===== src/rtl/fib_pkg.sv =====
// Shared types and constants for the Fibonacci term sequencer.
package fib_pkg;

  localparam int DEF_WIDTH   = 8;
  localparam int DEF_COUNT_W = 8;

  // Datapath seed: b is the term on display, a is the next one.
  localparam int A_INIT = 1;
  localparam int B_INIT = 0;

  typedef enum logic [1:0] {
    IDLE = 2'd0,
    EMIT = 2'd1,
    DONE = 2'd2
  } state_t;

endpackage


===== src/rtl/fib_sequencer_if.sv =====
// Start request and term stream handshakes of the Fibonacci sequencer.
interface fib_sequencer_if
  import fib_pkg::*;
#(
  parameter int WIDTH   = DEF_WIDTH,
  parameter int COUNT_W = DEF_COUNT_W
);

  logic               start_valid;
  logic               start_ready;
  logic [COUNT_W-1:0] start_count;
  logic               out_valid;
  logic               out_ready;
  logic [WIDTH-1:0]   out_data;
  logic               out_last;

  // The sequencer is the slave of the start request and the source of terms.
  modport slave (
    input  start_valid, start_count, out_ready,
    output start_ready, out_valid, out_data, out_last
  );

  modport master (
    output start_valid, start_count, out_ready,
    input  start_ready, out_valid, out_data, out_last
  );

endinterface


===== src/rtl/fib_datapath.sv =====
// Add/shift register pair producing consecutive Fibonacci terms with sticky carry.
module fib_datapath
  import fib_pkg::*;
#(
  parameter int WIDTH = DEF_WIDTH
) (
  input  logic             clock,
  input  logic             reset,
  input  logic             load,
  input  logic             step,
  output logic [WIDTH-1:0] a,
  output logic [WIDTH-1:0] b,
  output logic             a_ovf
);

  logic [WIDTH:0] sum;

  assign sum = {1'b0, a} + {1'b0, b};

  // NOTE: state registers use non-blocking assignments so b picks up the old a.
  always_ff @(posedge clock or posedge reset) begin
    if (reset) begin
      a     <= WIDTH'(A_INIT);
      b     <= WIDTH'(B_INIT);
      a_ovf <= 1'b0;
    end else if (load) begin
      a     <= WIDTH'(A_INIT);
      b     <= WIDTH'(B_INIT);
      a_ovf <= 1'b0;
    end else if (step) begin
      a     <= sum[WIDTH-1:0];
      b     <= a;
      a_ovf <= a_ovf | sum[WIDTH];
    end
  end

endmodule


===== src/rtl/fib_sequencer.sv =====
// Streams a requested number of Fibonacci terms with backpressure, stopping on overflow or abort.
module fib_sequencer
  import fib_pkg::*;
#(
  parameter int WIDTH   = DEF_WIDTH,
  parameter int COUNT_W = DEF_COUNT_W
) (
  input  logic          clock,
  input  logic          reset,
  fib_sequencer_if.slave bus,
  input  logic          abort,
  output logic          busy,
  output logic          done,
  output logic          overflow
);

  state_t             state;
  logic [COUNT_W-1:0] remaining;
  logic [WIDTH-1:0]   b;
  logic               a_ovf;
  logic               load;
  logic               fire;
  logic               last;

  assign load = (state == IDLE) && bus.start_valid;
  assign fire = (state == EMIT) && bus.out_ready;
  // A pending carry means the next term would be wrong, so the current one is final.
  assign last = (remaining == COUNT_W'(1)) || a_ovf;

  fib_datapath #(.WIDTH(WIDTH)) u_datapath (
    .clock (clock),
    .reset (reset),
    .load  (load),
    .step  (fire),
    .a     (),
    .b     (b),
    .a_ovf (a_ovf)
  );

  // NOTE: reset is asynchronous so out_valid drops the instant reset rises.
  always_ff @(posedge clock or posedge reset) begin
    if (reset) begin
      state     <= IDLE;
      remaining <= '0;
      overflow  <= 1'b0;
    end else begin
      case (state)
        IDLE: begin
          if (bus.start_valid) begin
            remaining <= bus.start_count;
            overflow  <= 1'b0;
            state     <= (bus.start_count == '0) ? DONE : EMIT;
          end
        end
        EMIT: begin
          if (fire) begin
            remaining <= remaining - COUNT_W'(1);
            if (last) begin
              state <= DONE;
              if (a_ovf && (remaining > COUNT_W'(1))) overflow <= 1'b1;
            end
          end
          if (abort) state <= DONE;
        end
        DONE:    state <= IDLE;
        default: state <= IDLE;
      endcase
    end
  end

  assign bus.start_ready = (state == IDLE);
  assign bus.out_valid   = (state == EMIT);
  assign bus.out_data    = b;
  assign bus.out_last    = (state == EMIT) && last;
  assign busy            = (state != IDLE);
  assign done            = (state == DONE);

endmodule


===== src/flat_wrapper.sv =====
// flat-port wrapper written by rule: the top's interface ports become plain ports
module fib_sequencer_flat import fib_pkg::*;
#(
  parameter int WIDTH   = DEF_WIDTH,
  parameter int COUNT_W = DEF_COUNT_W
)
  (clock, reset, abort, busy, done, overflow, bus_start_valid, bus_start_count, bus_out_ready, bus_start_ready, bus_out_valid, bus_out_data, bus_out_last);
  fib_sequencer_if #(.WIDTH(WIDTH), .COUNT_W(COUNT_W)) bus_i ();
  input  logic clock;
  input  logic reset;
  input  logic abort;
  output logic busy;
  output logic done;
  output logic overflow;
  input wire logic [$bits(bus_i.start_valid)-1:0] bus_start_valid;
  input wire logic [$bits(bus_i.start_count)-1:0] bus_start_count;
  input wire logic [$bits(bus_i.out_ready)-1:0] bus_out_ready;
  output wire logic [$bits(bus_i.start_ready)-1:0] bus_start_ready;
  output wire logic [$bits(bus_i.out_valid)-1:0] bus_out_valid;
  output wire logic [$bits(bus_i.out_data)-1:0] bus_out_data;
  output wire logic [$bits(bus_i.out_last)-1:0] bus_out_last;
  assign bus_i.start_valid = bus_start_valid;
  assign bus_i.start_count = bus_start_count;
  assign bus_i.out_ready = bus_out_ready;
  assign bus_start_ready = bus_i.start_ready;
  assign bus_out_valid = bus_i.out_valid;
  assign bus_out_data = bus_i.out_data;
  assign bus_out_last = bus_i.out_last;
  fib_sequencer #(.WIDTH(WIDTH), .COUNT_W(COUNT_W)) u_core (.clock(clock), .reset(reset), .bus(bus_i), .abort(abort), .busy(busy), .done(done), .overflow(overflow));
endmodule

===== config.mk =====
export PLATFORM = asap7
export DESIGN_NAME = fib_sequencer_flat
export DESIGN_NICKNAME = d
export VERILOG_FILES = /design/src/rtl/fib_pkg.sv /design/src/rtl/fib_sequencer_if.sv /design/src/rtl/fib_datapath.sv /design/src/rtl/fib_sequencer.sv /design/src/flat_wrapper.sv
export SDC_FILE = /design/constraint.sdc
export NUM_CORES = 1
export LEC_CHECK = 0
export BUFFER_PORTS_ARGS = -buffer_cell BUFx2_ASAP7_75t_R
export CORE_AREA = 0.8 0.8 10.4 10.6
export CORNER = BC
export DETAILED_ROUTE_END_ITERATION = 12
export DIE_AREA = 0 0 11.2 11.4
export GPL_TIMING_DRIVEN = 0
export PLACE_DENSITY = 0.51
export SLEW_MARGIN = 10
export SYNTH_ARGS = -nofsm -noshare
export SYNTH_HDL_FRONTEND = slang
export SYNTH_SLANG_ARGS = --single-unit
export TNS_END_PERCENT = 20

===== constraint.sdc =====
# times in ps, capacitances in fF
create_clock -name clock -period 210 [get_ports clock]
set_input_delay 52.5 -clock clock [delete_from_list [all_inputs] [get_ports clock]]
set_output_delay 52.5 -clock clock [all_outputs]
set_load 2 [all_outputs]

## Word level (Yosys, flattened, before mapping)

Cells that the tools add are included.

| cells by class | value |
|---|---|
| add/subtract/negate cells | 2 |
| $mul | 0 |
| divide/modulo/power cells | 0 |
| order comparisons | 1 |
| eq/ne operators | 9 |
| shift operators | 0 |
| multiplexer cells | 20 |
| bitwise logic cells | 1 |
| reduce and logical (&&, ||, !) cells | 13 |

Operator list:

| operator | number |
|---|---|
| 2-to-1 mux 8 bit | 6 |
| one-hot mux 8 bit (2 select lines) | 1 |
| 2-to-1 mux 2 bit | 5 |
| adder 8 x 8 -> 9 bit | 1 |
| == test 8 x 1 -> 1 bit, second input constant | 1 |
| > comparator 8 x 1 -> 1 bit, second input constant | 1 |
| zero test 8 bit | 1 |
| subtractor 8 x 1 -> 8 bit, second input constant | 1 |
| 2-to-1 mux 1 bit | 6 |
| != test 2 x 1 -> 1 bit, second input constant | 3 |
| != test 3 x 2 -> 1 bit, second input constant | 2 |
| AND reduction 3 bit | 2 |
| nonzero test 2 bit | 3 |
| AND reduction 5 bit | 1 |
| logical AND 1 bit | 4 |
| one-hot mux 2 bit (2 select lines) | 1 |
| == test 2 x 1 -> 1 bit, second input constant | 1 |
| == test 2 bit, second input constant | 1 |
| zero test 2 bit | 1 |
| != test 2 bit, second input constant | 1 |
| one-hot mux 1 bit (2 select lines) | 1 |
| logical OR 1 bit | 1 |
| OR 1 bit | 1 |

| storage, ports and cells | value |
|---|---|
| flip-flop bits (word level) | 28 |
| bits in latches | 0 |
| memory bits (writable) | 0 |
| ROM bits | 0 |
| input bits | 13 |
| output and inout bits | 14 |
| logic and storage cells | 52 |
| memories kept | 0 |

## Longest topological paths before layout

| logic depth | value |
|---|---|
| word-level depth | 6 |
| depth in mapped cells | 9 |
| gate-level depth less buffers | 8 |

## By module

A second synthesis with hierarchy kept.

| second synthesis, totals | value |
|---|---|
| cell total of the unflattened synthesis | 207 |
| area, all modules | 28.562 µm² |

Modules (own cells, without submodules):

| module | instances | cells each | area an instance (µm²) | seq. area each (µm²) |
|---|---|---|---|---|
| fib_datapath | 1 | 121 | 16.417 | 6.444 |
| fib_sequencer | 1 | 86 | 12.145 | 4.170 |

## Worst setup path before layout

Ideal clock, no wire load.

| timing path | value |
|---|---|
| path kind | reg-to-reg |
| from | reg u_core.u_datapath.a[0] |
| to | reg u_core.u_datapath.a[6] |
| library setup time | 15.2 ps |
| data arrival time | 209.8 ps |
| data required time | 194.8 ps |
| slack | -15.0 ps |
| cell stages (with the launch flop) | 9 |
| path buffers | 0 |
| clock period less this slack | 225.0 ps |
| cell sequence | DFFASRHQNx1 > NOR2x1 > FAx1 > MAJx2 > OA221x2 > OR3x1 > XNOR2x1 > OA21x2 > OAI21x1 |

| between the ends | value |
|---|---|
| word-level cells in the longest chain between the ends | 3 |

RTL lines:

| item | RTL line | source |
|---|---|---|
| start, declared | fib_datapath.sv:11 | `output logic [WIDTH-1:0] a,` |
| start signal, assigned | fib_datapath.sv:23 | `a <= WIDTH'(A_INIT);` |
| start signal, assigned | fib_datapath.sv:27 | `a <= WIDTH'(A_INIT);` |
| start signal, assigned | fib_datapath.sv:31 | `a <= sum[WIDTH-1:0];` |
| adder 8 x 8 -> 9 bit | fib_datapath.sv:18 | `assign sum = {1'b0, a} + {1'b0, b};` |
| 2-to-1 mux 8 bit | fib_datapath.sv:30 | `end else if (step) begin` |
| 2-to-1 mux 8 bit | fib_datapath.sv:26 | `end else if (load) begin` |

Every way passes these cells. The select of a mux whose other input is x is not followed.
A chain may end at the register's enable or synchronous reset.

## Worst setup path in the final report

| timing path | value |
|---|---|
| from | reg u_core.remaining[4] |
| to | out bus_out_last |

| between the ends | value |
|---|---|
| word-level cells in the longest chain between the ends | 3 |

RTL lines:

| item | RTL line | source |
|---|---|---|
| start, declared | fib_sequencer.sv:18 | `logic [COUNT_W-1:0] remaining;` |
| start signal, assigned | fib_sequencer.sv:50 | `remaining <= bus.start_count;` |
| start signal, assigned | fib_sequencer.sv:57 | `remaining <= remaining - COUNT_W'(1);` |
| == test 8 x 1 -> 1 bit | fib_sequencer.sv:28 | `assign last = (remaining == COUNT_W'(1)) \|\| a_ovf;` |
| logical OR 1 bit | fib_sequencer.sv:28 |  |
| logical AND 1 bit | fib_sequencer.sv:74 | `assign bus.out_last = (state == EMIT) && last;` |
| end, declared | flat_wrapper.sv:21 | `output wire logic [$bits(bus_i.out_last)-1:0] bus_out_last;` |

Every way passes these cells.

==> impl_metrics.tcl <==
set metrics [dict create \
    setup_violations 5 \
    grt_pass1_wl_um 888 \
    yosys_warnings 1 \
    tightest_slew_ps 182 \
    htree_levels 1 \
    placementRows 36 \
    numCtsBuffers 3 \
    num-fill-cells 486 \
    grtUsagem3_pct 11.5 \
    ant_nets 0 \
    clock_path_buffers 2 \
    power.net_switching_w 0.000577 \
    p_leak_nw 15.8 \
    clockRootBuffer "BUFx2" \
    intPower_w 0.000722 \
    routed-via-count 1956 \
    fp.dieW_um 11.2 \
    dp_slack_ps -26.0 \
    p_per_area_nw_per_um2 39700 \
    finalWorstSetupSlack_ps -28.2 \
    grt_use_m4_pct 1.56 \
    hold_viol 0 \
    wl_um 547 \
    fmax_mhz 4200 \
    p_total_w 0.00130 \
    vias_per_cell 6.09 \
    failed_checks "setup timing" \
    fin_crit_ps 238 \
    drv_slew 0 \
    utilization_pct 35.2 \
    cp_max_fo 2 \
    status "complete, but fails checks" \
    synth_comb_area_leader "compound AO/OA/AOI/OAI gates" \
    synthXorXnorAreaFrac_pct 4.92 \
    min_from "bus_start_count[4]" \
    setup-tns-final_ps -66.0 \
    synth_compound_area_share_pct 30.2 \
    worst_ep_arrival_time_ps 186 \
    grt_max_degree 29 \
    hp-class "input pin to flop" \
    rsz0062_at_grt "yes" \
    required_ps 158 \
    synth.distinct_cells 36 \
    clock_latency_ps 40 \
    dr.pass1.iters 2 \
    first_iter_violations 47 \
    reg2reg_slack_ps -23 \
    hold-path-endpoint "u_core.remaining[4]" \
    slew_headroom_pct 43.1 \
    n_antenna_cell 0 \
    cp-end-kind "output pin" \
    synth.avg_cell_area_um2 0.142 \
    ff2ff_path_depth 9 \
    drv_cap 0 \
    synth-main-ff-cell "DFFASRHQNx1" \
    r2r_end "u_core.u_datapath.a[6]" \
    min_path_cells 3 \
    grt_use_total_pct 5.34 \
    final_cell_mix "33 x BUFx2, 28 x DFFASRHQNx1, 28 x TIEHIx1, 17 x INVx1, 15 x AO21x1" \
    gp_congestion 0.514 \
    layout.nets 264 \
    core-area_um2 92.9 \
    async_flop_share_pct 100 \
    drc_errors 0 \
    busiest_layer "M2" \
    ys_seq_elements 28 \
    area_growth_pct 22.6 \
    place_hpwl_um 398 \
    grt_pass1_vias 1914 \
    setup.worst_path.start "u_core.remaining[4]" \
    synthAdderAreaFrac_pct 1.75 \
    r2r_start "u_core.u_datapath.b[0]" \
    seq_area_frac_synth_pct 39.8 \
    port_buffers 25 \
    clkSinkCount 28 \
    comb_power_share_pct 63.7 \
    crit_path_start_kind "flop" \
    gr-total-overflow 0 \
    die-area_um2 128 \
    crit_type "flop to output pin" \
    finalClockSkew_ps 4.47 \
    irDropWorstVdd_mv 5.74 \
    path_clk_slew_ps 36 \
    min_period_over_period_pct 113 \
    initial_core_util_pct 28.7 \
    gr-usage-m2_pct 11.9 \
    clkPwrFrac_pct 6.9 \
    cts_tree "done" \
    synthSimpleGateAreaFrac_pct 15.0 \
    die_y_um 11.4 \
    fin_hold_ws_ps 23.1 \
    drive_gt1_share_pct 37.8 \
    postSynthCellCount 188 \
    boundaryPins 27 \
    switching_share_pct 44.4 \
    seqPwrFrac_pct 29.4 \
    layout_commonest_cell "BUFx2" \
    synthesis.area_um2 26.7 \
    wl_per_cell_um 1.70 \
]
## sequential cells by signal, indices dropped and copies added, names as in the netlist
register and flops:
u_core.u_datapath.a 8, u_core.remaining 8, u_core.u_datapath.b 8, u_core.overflow 1, u_core.u_datapath.a_ovf 1, u_core.state 2
## worst max-delay path by stage
| stage | depth (start not counted) | slack [ps] | endpoint |
|---|---|---|---|
| 2_1_floorplan | 8 | -15 | u_core.u_datapath.a[6] |
| 4_1_cts | 5 | -30 | bus_out_last |
| 6_report | 5 | -28 | bus_out_last |
| 3_5_place_dp | 8 | -26 | u_core.u_datapath.a[6] |
| 5_1_grt | 5 | -35 | bus_out_last |
| 3_3_place_gp | 8 | -26 | u_core.u_datapath.a[6] |
## logic make-up (layout without fill, tap and decap cells)
kind of cell / count (synthesis) / in the layout
AOI/OAI and AO/OA: 69 / 69
and+or+nand+nor: 44 / 44
buffers and inverters: 35 / 69
DFF: 28 / 28
xor gates and xnor gates: 8 / 8
adders and majority gates: 3 / 3
other: 1 / 28
## timing repair
action | in CTS | in global routing
hold buffers | 0 | 0
setup buffers | 6 | 0
endpoints found under the setup margin | 5 | 5
resized for setup | 6 | 0
pin swaps | 4 | 0
## area by class of cell
class | count | area (µm²) | share of cell area, %
timing repair buffer | 31 | 2.36 | 7.23
tap | 72 | 2.10 | 6.42
tie | 28 | 1.22 | 3.75
clock inverter | 1 | 0.0729 | 0.223
sequential | 28 | 10.6 | 32.5
clock buffer | 3 | 0.219 | 0.669
multi-input combinational | 124 | 14.0 | 42.7
inverter | 20 | 0.948 | 2.90
buffer | 14 | 1.20 | 3.66
## Yosys cell counts, types with 6 or more instances
master,number,share of area (%)
INVx1,18,3.0
OAI21x1,9,3.9
OA21x2,13,5.0
AO21x1,15,4.9
AND2x2,6,2.0
BUFx2,7,1.9
OR3x1,8,2.6
AND3x1,10,3.3
DFFASRHQNx1,28,40
BUFx3,7,2.3
OAI22x1,8,4.4
AOI21x1,6,2.6
## worst max-delay path, cell delays in order (launching register included)
cell and delay, ps:
DFFASRHQNx1 49, AND4x1 26, AND4x1 26, AO21x1 16
AND2x2 16, BUFx3 13
## per-stage QoR
stage	std cells	instance area (µm²)
after detailed placement	312	31.8
after global placement	312	31.8
final	321	32.7
after floorplan	215	27.8
after CTS	321	32.7
after global routing	321	32.7
## routing by layer
metal,vias up,routed length [µm]
M7,-,0
M6,0,0
M5,0,10
M4,15,27
M3,70,285
M2,1118,224
M1,753,-
## power groups by stage
stage | clock network (W) | logic (W) | registers, W
6_report | 0.0000893 | 0.000827 | 0.000382
5_1_grt | 0.0000967 | 0.000868 | 0.000391
4_1_cts | 0.0000924 | 0.000833 | 0.000383
3_5_place_dp | 0 | 0.000776 | 0.000404
3_3_place_gp | 0 | 0.000773 | 0.000404
2_1_floorplan | 0 | 0.000662 | 0.000392
Power figures use the tool's default switching activity.
